File: config.mk
export PLATFORM = ihp-sg13g2
export DESIGN_NAME = onehot_ring_counter
export DESIGN_NICKNAME = d
export VERILOG_FILES = /design/src/rtl/onehot_pkg.sv /design/src/rtl/onehot_to_bin.sv /design/src/rtl/onehot_ring_counter.sv
export SDC_FILE = /design/constraint.sdc
export NUM_CORES = 1
export LEC_CHECK = 0
export BUFFER_PORTS_ARGS = -buffer_cell sg13g2_buf_2
export CAP_MARGIN = 0
export CORE_AREA = 20 20 83 86
export DETAILED_ROUTE_END_ITERATION = 12
export DIE_AREA = 0 0 103 106
export GPL_TIMING_DRIVEN = 0
export PLACE_DENSITY_LB_ADDON = 0.15
export SETUP_SLACK_MARGIN = 0.15
export SLEW_MARGIN = 20
export SYNTH_ARGS = -nofsm -noshare
export SYNTH_HDL_FRONTEND = slang
export SYNTH_SLANG_ARGS = --single-unit
File: constraint.sdc
create_clock -name clk -period 1 [get_ports clk]
set_input_delay 0 -clock clk [delete_from_list [all_inputs] [get_ports clk]]
set_output_delay 0 -clock clk [all_outputs]
set_load 0.02 [all_outputs]
File: src/rtl/onehot_pkg.sv
// ============================================================================
// Module      : onehot_pkg
// Description : Shared types and helpers for one-hot sequencers.
//               - action_e        : per-edge update selected by the counter
//               - is_onehot()     : true when exactly one bit is set
//               - onehot_lsb_index: index of the lowest set bit (0 if none)
//               Vectors are passed zero-extended to WIDTH_MAX bits.
// Revision    : 1.0 - initial release
// ============================================================================
`default_nettype none

package onehot_pkg;

    localparam int WIDTH_MIN = 2;
    localparam int WIDTH_MAX = 32;
    localparam int IDX_W     = $clog2(WIDTH_MAX);

    // Update applied to the ring register at an edge (reset handled apart).
    typedef enum logic [2:0] {
        ACT_HOLD = 3'd0,
        ACT_LOAD = 3'd1,
        ACT_UP   = 3'd2,
        ACT_DOWN = 3'd3,
        ACT_FIX  = 3'd4
    } action_e;

    function automatic logic is_onehot(input logic [WIDTH_MAX-1:0] vec);
        int cnt;
        cnt = 0;
        for (int i = 0; i < WIDTH_MAX; i++) begin
            if (vec[i]) cnt++;
        end
        return (cnt == 1);
    endfunction

    // Scan from the top so the lowest set bit is the last one written.
    function automatic logic [IDX_W-1:0] onehot_lsb_index(input logic [WIDTH_MAX-1:0] vec);
        logic [IDX_W-1:0] idx;
        idx = '0;
        for (int i = WIDTH_MAX - 1; i >= 0; i--) begin
            if (vec[i]) idx = IDX_W'(i);
        end
        return idx;
    endfunction

endpackage

`default_nettype wire

File: src/rtl/onehot_to_bin.sv
// ============================================================================
// Module      : onehot_to_bin
// Description : Combinational one-hot to binary encoder with legality flag.
// Ports       : q   [WIDTH-1:0] in  - one-hot vector
//               pos [PW-1:0]    out - lowest set bit index (0 when q==0)
//               err             out - q does not have exactly one bit set
// Parameters  : WIDTH 2..32, PW derived as $clog2(WIDTH)
// Revision    : 1.0 - initial release
// ============================================================================
`default_nettype none

module onehot_to_bin
    import onehot_pkg::*;
#(
    parameter  int WIDTH = 5,
    localparam int PW    = $clog2(WIDTH)
) (
    input  logic [WIDTH-1:0] q,
    output logic [PW-1:0]    pos,
    output logic             err
);

    logic [WIDTH_MAX-1:0] w_vec;
    logic [IDX_W-1:0]     w_idx;

    assign w_vec = WIDTH_MAX'(q);
    assign w_idx = onehot_lsb_index(w_vec);
    assign err   = ~is_onehot(w_vec);

    // The helper encodes into the widest index; keep only what WIDTH needs.
    generate
        if (PW == IDX_W) begin : g_pos_full
            assign pos = w_idx;
        end else begin : g_pos_trim
            logic [IDX_W-PW-1:0] w_unused_idx_hi;
            assign pos             = w_idx[PW-1:0];
            assign w_unused_idx_hi = w_idx[IDX_W-1:PW];
        end
    endgenerate

endmodule

`default_nettype wire

File: src/rtl/onehot_ring_counter.sv
// ============================================================================
// Module      : onehot_ring_counter
// Description : Parametrised one-hot up/down ring counter with parallel load,
//               binary position, min/max flags, registered wrap pulse and
//               illegal-state detection. State updates on the falling edge.
//               Priority per edge: reset > load (legal index) > en > hold.
// Ports       : clk, reset (sync, active-high), en, up, load, load_pos[PW]
//               q[WIDTH], pos[PW], max, min, wrap, err
// Parameters  : WIDTH 2..32, RESET_POS 0..WIDTH-1, PW = $clog2(WIDTH)
// Options     : ONEHOT_SELF_CORRECT_EN - when defined, an illegal q is
//               replaced by the reset pattern on the next edge, overriding
//               load and en. Otherwise illegal patterns rotate/hold as-is.
// Revision    : 1.0 - initial release
// ============================================================================
`default_nettype none

module onehot_ring_counter
    import onehot_pkg::*;
#(
    parameter  int WIDTH     = 5,
    parameter  int RESET_POS = 0,
    localparam int PW        = $clog2(WIDTH)
) (
    input  logic             clk,
    input  logic             reset,
    input  logic             en,
    input  logic             up,
    input  logic             load,
    input  logic [PW-1:0]    load_pos,
    output logic [WIDTH-1:0] q,
    output logic [PW-1:0]    pos,
    output logic             max,
    output logic             min,
    output logic             wrap,
    output logic             err
);

    localparam logic [WIDTH-1:0] c_RESET_Q = WIDTH'(1) << RESET_POS;

    logic [WIDTH-1:0] r_q;
    logic             r_wrap;

    action_e          w_act;
    logic             w_load_ok;
    logic             w_err;
    logic [WIDTH-1:0] w_q_next;
    logic             w_wrap_next;

    // load_pos can exceed WIDTH-1 when WIDTH is not a power of two; such a
    // load is dropped and the edge falls through to the count logic.
    assign w_load_ok = load && (int'({1'b0, load_pos}) < WIDTH);

    always_comb begin
        w_act = ACT_HOLD;
        if (w_load_ok) begin
            w_act = ACT_LOAD;
        end else if (en) begin
            w_act = up ? ACT_UP : ACT_DOWN;
        end
`ifdef ONEHOT_SELF_CORRECT_EN
        if (w_err) begin
            w_act = ACT_FIX;
        end
`endif
    end

    // Wrap is judged from the bit about to leave the ring end.
    always_comb begin
        w_q_next    = r_q;
        w_wrap_next = 1'b0;
        case (w_act)
            ACT_LOAD: w_q_next = WIDTH'(1) << load_pos;
            ACT_UP: begin
                w_q_next    = {r_q[WIDTH-2:0], r_q[WIDTH-1]};
                w_wrap_next = r_q[WIDTH-1];
            end
            ACT_DOWN: begin
                w_q_next    = {r_q[0], r_q[WIDTH-1:1]};
                w_wrap_next = r_q[0];
            end
            ACT_FIX:  w_q_next = c_RESET_Q;
            default:  w_q_next = r_q;
        endcase
    end

    always_ff @(negedge clk) begin
        if (reset) begin
            r_q    <= c_RESET_Q;
            r_wrap <= 1'b0;
        end else begin
            r_q    <= w_q_next;
            r_wrap <= w_wrap_next;
        end
    end

    onehot_to_bin #(
        .WIDTH (WIDTH)
    ) u_enc (
        .q   (r_q),
        .pos (pos),
        .err (w_err)
    );

    assign q    = r_q;
    assign wrap = r_wrap;
    assign err  = w_err;
    assign max  = r_q[WIDTH-1];
    assign min  = r_q[0];

endmodule

`default_nettype wire

==> results of run 1 <==
-- synthesized netlist by cell type --
master / count / area share [%]
a21oi_1: 3 / 3.0
a221oi_1: 4 / 6.4
a22oi_1: 3 / 3.6
and2_2: 1 / 1.2
buf_1: 2 / 1.6
buf_4: 2 / 3.2
buf_8: 1 / 2.6
dfrbpq_1: 6 / 32
inv_1: 7 / 4.2
nand2_1: 4 / 3.2
nand2_2: 1 / 1.2
nand2b_1: 5 / 5.0
nand3_1: 4 / 4.0
nor2_1: 5 / 4.0
nor2_2: 1 / 1.2
nor2b_1: 2 / 2.0
nor3_1: 11 / 11
nor3_2: 1 / 1.8
nor4_1: 2 / 2.4
o21ai_1: 4 / 4.0
tiehi: 1 / 0.80
xor2_1: 1 / 1.6
-- state kept, by name (all words and copies together) (netlist names) --
name	cells
q	5
wrap	1
-- tightest hold or removal path, stage by stage (launching register included) --
cell and delay, ps:
dfrbpq_2 190, buf_8 90, a21oi_1 90, nor4_2 40
-- metal layers --
| metal | vias to the layer above | track usage, % | wire (um) |
|---|---|---|---|
| Metal1 | 362 | - | - |
| Metal2 | 292 | 10.3 | 1820 |
| Metal3 | 8 | 4.34 | 1030 |
| Metal4 | 0 | 0 | 27 |
| Metal5 | - | 0 | 0 |
-- layout make-up --
cell class	instances	share of cell area, %
plain buffers	5	6.07
clock buffers	3	1.26
clock inverters	6	1.52
inverters	6	1.52
multi-input cells	52	28.4
flip-flops and latches	6	14.1
tie cells	6	2.02
repair buffers	43	45.2
-- placed cells by master (no fill, tap or decap) --
master / count
a221oi_1: 4
buf_8: 19
nor2_1: 3
buf_2: 13
buf_4: 1
nor3_2: 9
nor2b_2: 2
a22oi_1: 3
buf_1: 7
a21oi_2: 1
dfrbpq_1: 1
nor4_2: 2
tiehi: 6
and2_2: 1
nor3_1: 3
dfrbpq_2: 5
nand3_1: 4
a21oi_1: 2
nor2_2: 3
xor2_1: 1
inv_1: 12
nand2b_1: 5
nand2_1: 2
o21ai_1: 4
buf_16: 11
nand2_2: 3
-- what timing repair did --
action	in CTS	in global routing
hold buffers	0	0
gates cloned	0	0
pin swaps	11	15
setup endpoints to repair	18	18
setup buffers	8	9
resized for setup	51	22
-- worst paths after layout --
kind                     start                end  slack, ps
max          q[0]$_SDFFE_NP1P_             pos[0]       -460
min          q[4]$_SDFFE_NP0P_    wrap$_SDFF_NP0_        450
max reg2reg  q[0]$_SDFFE_NP1P_  q[4]$_SDFFE_NP0P_       -120
min reg2reg  q[4]$_SDFFE_NP0P_    wrap$_SDFF_NP0_        450
-- where the power goes --
group / internal [mW] / switching (mW)
logic: 0.309 / 0.173
clock network: 0.0777 / 0.0846
registers: 0.351 / 0.0108
-- logic make-up after synthesis --
family	share of synthesized area [%]
other	0.797
buffers and inverters	11.6
and+or+nand+nor	36.9
xor gates and xnor gates	1.59
DFF	32.3
AOI/OAI and AO/OA	16.9
==> results_dict.tcl, run 1 <==
set metrics [dict create \
    placed_cells 102 \
    finalSetupViolations 13 \
    outcome "complete, but fails checks" \
    crit_required_ps 1000 \
    tap_cells 0 \
    power_mw 1.01 \
    die-area_mm2 0.0109 \
    cts-buffers-inserted 3 \
    placed_area_mm2 0.00124 \
    io_buffers 19 \
    cp_slowest_cell "dfrbpq_2" \
    final_antenna_net_count 0 \
    powerDensity_mw_per_mm2 467 \
    die_h_um 106 \
    grt_pass1_wl_um 4050 \
    fill_cells 205 \
    finClkSkew_ps 6.27 \
    routed_wl_um 2880 \
    cts.sinks 6 \
    critPathKind "flop to output port" \
    root_buffer "buf_2" \
    hold_ws_ps 449 \
    die_x_um 103 \
    hpwl_um 1900 \
    ys_seq_area_share_pct 32.3 \
    clk_latency_ps 180 \
    dr.pass1.iters 4 \
    vias_per_cell 5.21 \
    core_area_mm2 0.00377 \
    globalRouteOverflowTotal 0 \
    ys_ff_latch 6 \
    hold_path.class "flop to flop" \
    hold_depth 3 \
    place_ws_ps -431 \
    crit_fanout 4 \
    crit_path_max_incr_delay_ps 190 \
    slew_headroom_pct 94.3 \
    yosysWarnings 1 \
    end_kind "output port" \
    arrival_ps 1460 \
    nets 137 \
    layout.area.seq_um2 303 \
    multiInputGateArea_um2 611 \
    via_count 662 \
    drc 0 \
    rsz0062_at_grt "yes" \
    final_area_mm2 0.00215 \
    netlist_area_um2 911 \
    critPathLaunchType "flop" \
    finalSetupTns_ps -2490 \
    drv_fanout 0 \
    layout-drive-gt1-share_pct 55.1 \
    clk_pin_slew_worst_paths_ps 20 \
    synth_cell_type_count 22 \
    final_cells 127 \
    hold_viol 0 \
    synth.avg_cell_area_um2 12.8 \
    slew_viol_final 0 \
    final_core_util_pct 57.1 \
    crit_top_cell "buf_16" \
    drt_iter0_drc 34 \
    cts_tree "built" \
    grt_max_degree 9 \
    antenna_found_initial 0 \
    critical_path_depth 8 \
    htreeDepth 1 \
    power.leakage_nw 130 \
    grt_use_total_pct 3.42 \
    ir_drop_uv 2630 \
    clockBufferDepth 2 \
    max-cap-violations 0 \
    finalWorstSetupSlack_ps -459 \
    syn_inst 71 \
    rows 16 \
    tightest_slew_ps 142 \
    area_delta_synth_final_pct 136 \
    wl_per_cell_um 22.7 \
    io_pins 20 \
    path_cells "buf_8 -> buf_16 -> buf_2 -> buf_16 -> buf_16 -> buf_16 -> nor2_2 -> buf_8" \
    num_antenna_cells 0 \
    cp_top_family "buffers and inverters" \
    start_util_pct 24.1 \
    grt_pass1_vias 655 \
    cp_num_buf_inv 7 \
    gp_congestion 0.492 \
    reg2reg_depth 9 \
    violations "negative setup slack" \
]
No activity file was read; power rests on OpenSTA's default activity.
==> inputs of run 2 (changes only) <==
Settings changed: CTS_BUF_LIST set to sg13g2_buf_4, RECOVER_POWER set to 100.
==> run 2 against run 1 <==
The flow still finishes with violations (negative setup slack). Clock skew about the same. Sequential power about the same. Flip-flop and latch count unchanged. Worst setup slack improved by 16 ps. Critical endpoint is now err. Largest cell class unchanged. Largest power group unchanged.
==> results_dict.tcl, run 2 (same netlist as run 1, synthesis figures left out) <==
set metrics [dict create \
    outcome "complete, but fails checks" \
    violations "negative setup slack" \
    num_antenna_cells 0 \
    clkPwrFrac_pct 20.5 \
    cts-buffers-inserted 3 \
    wl_per_cell_um 23.1 \
    drt_iter0_drc 64 \
    crit_required_ps 1000 \
    tightest_slew_ps 144 \
    internal-power_mw 0.787 \
    nets 139 \
    multiInputGateArea_um2 604 \
    final_common_cell "buf_8" \
    hold_viol 0 \
    crit_path_max_incr_delay_ps 190 \
    slew_viol_final 0 \
    via_count 690 \
    dr.pass1.iters 4 \
    fill_cells 209 \
    reg2reg_from "q[0]$_SDFFE_NP1P_" \
    grt_pass1_wl_um 4040 \
    layout_common_cells "buf_8, inv_1, buf_16" \
    gp_congestion 0.492 \
    largest_register_ffs 5 \
    rows 16 \
    rsz0062_at_grt "yes" \
    htreeDepth 1 \
    max-cap-violations 0 \
    io_pins 20 \
    r2r_slack_ps -110 \
    clk_pin_slew_worst_paths_ps 20 \
    hold_path.class "flop to flop" \
    reg2reg_depth 9 \
    area_delta_synth_final_pct 137 \
    path_cells "buf_8 -> buf_16 -> xor2_1 -> o21ai_1 -> nor3_2 -> nor3_2 -> buf_2" \
    power_mw 1.06 \
    hold_depth 3 \
    layout-drive-gt1-share_pct 52.7 \
    crit_fanout 4 \
    arrival_ps 1440 \
    cp_slowest_cell "dfrbpq_2" \
    critPathLaunchType "flop" \
    io_buffers 19 \
    globalRouteOverflowTotal 0 \
    p_seq_share_pct 34.1 \
    antenna_found_initial 0 \
    power.leakage_nw 128 \
    place_ws_ps -431 \
    layout.area.seq_um2 303 \
    die-area_mm2 0.0109 \
    start_util_pct 24.1 \
    end_kind "output port" \
    drv_fanout 0 \
    hpwl_um 1900 \
    hold_path_startpoint "q[4]$_SDFFE_NP0P_" \
    die_x_um 103 \
    tap_cells 0 \
    slew_headroom_pct 94.2 \
    finalSetupViolations 15 \
    ir_drop_uv 1060 \
    die_h_um 106 \
    clockBufferDepth 2 \
    drc 0 \
    routed_wl_um 2980 \
    cts_tree "built" \
    p_sw_share_pct 25.8 \
    root_buffer "buf_4" \
    grt_use_total_pct 3.42 \
    crit_top_cell "nor3_2" \
    core_area_mm2 0.00377 \
    grt_pass1_vias 652 \
    pwr-share-comb_pct 45.5 \
    critPathKind "flop to output port" \
    hold_ws_ps 451 \
    final_antenna_net_count 0 \
    grt_max_degree 9 \
    clk_latency_ps 170 \
    r2r_end "q[4]$_SDFFE_NP0P_" \
    vias_per_cell 5.35 \
    p_sw_mw 0.274 \
    finClkSkew_ps 5.86 \
    cts.sinks 6 \
    powerDensity_mw_per_mm2 491 \
    hold_path_end "wrap$_SDFF_NP0_" \
    finalWorstSetupSlack_ps -443 \
    final_core_util_pct 57.3 \
]
[run 2: what timing repair did]
| item | 4_1_cts | 5_1_grt |
|---|---|---|
| setup buffers | 8 | 11 |
| hold buffers | 0 | 0 |
| hold endpoints to repair | 0 | 0 |
| resized for setup | 51 | 21 |
| setup endpoints to repair | 18 | 18 |
| pin swaps | 11 | 16 |
[run 2: layer usage]
layer / part of all wire, % / wire length, um / GRT usage [%] / vias to the layer above
Metal2: 63 / 1890 / 10.3 / 306
Metal4: 1.9 / 58 / 0 / 0
Metal3: 35 / 1030 / 4.34 / 18
Metal1: - / - / - / 366
Metal5: 0 / 0 / 0 / -
[run 2: worst max-delay path by stage]
stage	from	to	slack [ps]	depth (start not counted)
after floorplan	q[0]$_SDFFE_NP1P_	err	-180	5
after detailed placement	q[0]$_SDFFE_NP1P_	err	-430	7
after global placement	q[0]$_SDFFE_NP1P_	err	-210	6
after CTS	q[0]$_SDFFE_NP1P_	err	-440	6
after global routing	q[0]$_SDFFE_NP1P_	err	-500	7
final	q[0]$_SDFFE_NP1P_	err	-440	7
[run 2: layout make-up]
class	count	share of cell area (%)
Timing Repair Buffer	45	44.9
Clock buffer	3	2.02
Inverter	6	1.51
Buffer	5	6.05
Tie cell	6	2.02
Clock inverter	6	1.51
Sequential cell	6	14.0
Multi-Input combinational cell	52	28.0
[run 2: worst max-delay path, delay by kind of cell (launching register included)]
| kind | cells | cell delay (ps) |
|---|---|---|
| AND/OR/NAND/NOR | 2 | 110 |
| flip-flops | 1 | 190 |
| buffers and inverters | 3 | 260 |
| AO/OA/AOI/OAI | 1 | 120 |
| XOR/XNOR | 1 | 100 |
[run 2: metrics by stage]
stage	cell area, um2	instances	setup TNS (ps)
5_1_grt	2160	129	-3000
3_5_place_dp	1240	102	-2500
3_3_place_gp	1190	95	-1060
6_report	2160	129	-2410
4_1_cts	1880	118	-1880
2_1_floorplan	1020	76	-269
[run 2: power by group through the flow]
| stage | logic, mW | clock network [mW] | registers [mW] |
|---|---|---|---|
| final | 0.482 | 0.217 | 0.361 |
| after detailed placement | 0.220 | 0.0296 | 0.361 |
| after global placement | 0.194 | 0.0296 | 0.378 |
| after global routing | 0.507 | 0.249 | 0.362 |
| after CTS | 0.386 | 0.216 | 0.362 |
| after floorplan | 0.119 | 0.0296 | 0.381 |
==> inputs of run 3 (changes only) <==
Settings changed: HOLD_SLACK_MARGIN set to 0.15, SYNTH_HIERARCHICAL set to 1.
==> run 3 against run 2 <==
The run still ends with negative setup slack unresolved. Count of clock-buffer cells in the layout unchanged. Hold slack improved by 59 ps. Sequential power about the same. Synthesized cell count is the same. Via count shrank 4.1%. Design area decreased by 8.5%. Flip-flop and latch count did not move. Clock power about the same. Area after synthesis up 5.8%. Worst setup slack better by 98 ps. Wire length is 6.6% lower. Core utilization is 4.9 points lower. Largest cell class unchanged. Largest power group unchanged.
==> results_dict.tcl, run 3 <==
set metrics [dict create \
    tightest_slew_ps 127 \
    outcome "complete, but fails checks" \
    crit_required_ps 1000 \
    synth-simple-area-share_pct 27.9 \
    yosysTopAreaCellShare_pct 30.5 \
    synth_most_common_cell "nor2b_1" \
    power_mw 0.951 \
    clk_pin_slew_worst_paths_ps 30 \
    layout-drive-gt1-share_pct 45.2 \
    arrival_ps 1350 \
    critPathKind "flop to output port" \
    die_h_um 106 \
    p_seq_share_pct 37.9 \
    gp_congestion 0.481 \
    end_kind "output port" \
    wl_per_cell_um 22.4 \
    io_pins 20 \
    path_cells "buf_8 -> mux2_1 -> a221oi_1 -> buf_2" \
    dr.pass1.iters 4 \
    final_common_cell "buf_8" \
    clk_latency_ps 170 \
    rows 16 \
    core_area_mm2 0.00377 \
    via_count 662 \
    synth_compound_area_share_pct 20.1 \
    vias_per_cell 5.34 \
    hold_viol 0 \
    io_buffers 18 \
    layout_common_cells "buf_8, inv_1, buf_1" \
    cts.sinks 6 \
    cts_tree "built" \
    ir_drop_uv 4390 \
    cp_num_buf_inv 2 \
    reg2reg_depth 7 \
    grt_use_total_pct 3.38 \
    finClkSkew_ps 6.22 \
    cp_slowest_cell "dfrbpq_2" \
    synth-main-ff-cell "dfrbpq_1" \
    hold_path.class "input port to flop" \
    violations "negative setup slack" \
    ys_ff_latch 6 \
    synth_top_cell_by_area "dfrbpq_1" \
    yosysWarnings 4 \
    final_antenna_net_count 0 \
    power.leakage_nw 136 \
    critPathLaunch "q[4]$_SDFFE_NP0P_" \
    p_sw_mw 0.239 \
    crit_path_max_incr_delay_ps 190 \
    htreeDepth 1 \
    critPathLaunchType "flop" \
    largest_register_ffs 5 \
    final_cells 124 \
    hpwl_um 1740 \
    cts-buffers-inserted 3 \
    drt_iter0_drc 30 \
    synth.area.mux_share_pct 9.42 \
    rsz0062_at_grt "yes" \
    hold_depth 2 \
    placed_cells 97 \
    synth_area_leaders "dfrbpq_1, mux2_1, nor2b_1" \
    grt_max_degree 9 \
    grt_pass1_vias 620 \
    finalSetupViolations 11 \
    postCtsHoldBufs 0 \
    ys_seq_area_share_pct 30.5 \
    crit_fanout 3 \
    reg2reg_from "q[3]$_SDFFE_NP0P_" \
    nets 134 \
    syn_inst 71 \
    finalWorstSetupSlack_ps -346 \
    routed_wl_um 2780 \
    max-cap-violations 0 \
    start_util_pct 25.5 \
    globalRouteOverflowTotal 0 \
    synthXorXnorAreaFrac_pct 1.51 \
    p_sw_share_pct 25.1 \
    clockBufferDepth 2 \
    hold_path_startpoint "reset" \
    cp_top_family "buffers and inverters" \
    internal-power_mw 0.712 \
    num_antenna_cells 0 \
    drc 0 \
    finalSetupTns_ps -1870 \
    synthTopCellsByCount "nor2b_1, dfrbpq_1, inv_1, nor2_1" \
    synth_comb_area_leader "simple AND/OR/NAND/NOR gates" \
    root_buffer "buf_4" \
    die-area_mm2 0.0109 \
    slew_headroom_pct 95.0 \
    grt_pass1_wl_um 3950 \
    drv_fanout 0 \
    critical_path_depth 4 \
    hold_ws_ps 509 \
    synth.avg_cell_area_um2 13.6 \
    die_x_um 103 \
    tap_cells 0 \
    area_delta_synth_final_pct 105 \
    netlist_area_um2 963 \
    powerDensity_mw_per_mm2 481 \
    antenna_found_initial 0 \
    clkPwrFrac_pct 23.0 \
    pwr-share-comb_pct 39.0 \
    synth_cell_type_count 24 \
    final_core_util_pct 52.4 \
    slew_viol_final 0 \
]
[run 3: power groups by stage]
stage          logic (mW)  clock network (mW)  registers, mW
2_1_floorplan       0.123              0.0296          0.379
3_3_place_gp        0.191              0.0296          0.376
3_5_place_dp        0.205              0.0296          0.366
4_1_cts             0.334               0.220          0.360
5_1_grt             0.392               0.244          0.362
6_report            0.371               0.219          0.360
[run 3: path summary, 6_finish.rpt]
check                      endpoint  slack, ps
setup reg to reg  q[3]$_SDFFE_NP0P_         60
hold / removal    q[3]$_SDFFE_NP0P_        510
setup / recovery                err       -350
hold reg to reg     wrap$_SDFF_NP0_        520
[run 3: per-stage QoR]
stage,instance area [um2],setup slack (ps)
final,1980,-346
after global routing,1980,-404
after CTS,1850,-339
after detailed placement,1250,-319
after global placement,1230,-213
after floorplan,1070,-229
[run 3: area by class of cell]
cell class	count	area (um2)
buffer	4	138
sequential	6	303
multi-input combinational	54	606
clock buffer	3	43.5
clock inverter	6	32.7
tie	6	43.5
timing repair buffer	40	780
inverter	5	30.8
fill	225	1800
[run 3: cells by family after synthesis]
kind of cell / Yosys count
and+or+nand+nor: 30
buffers and inverters: 10
muxes: 5
xor gates and xnor gates: 1
other: 1
DFF: 6
AOI/OAI and AO/OA: 18
[run 3: routing by layer]
layer / track usage, % / wire length, um / up-vias
Metal1: - / - / 358
Metal2: 9.75 / 1640 / 293
Metal3: 4.58 / 1070 / 11
Metal4: 0 / 73 / 0
Metal5: 0 / 0 / -
[run 3: timing repair]
action / CTS / global route
hold endpoints to repair: 0 / 0
resized for setup: 46 / 13
setup buffers: 17 / 2
setup endpoints to repair: 18 / 18
pin swaps: 12 / 7
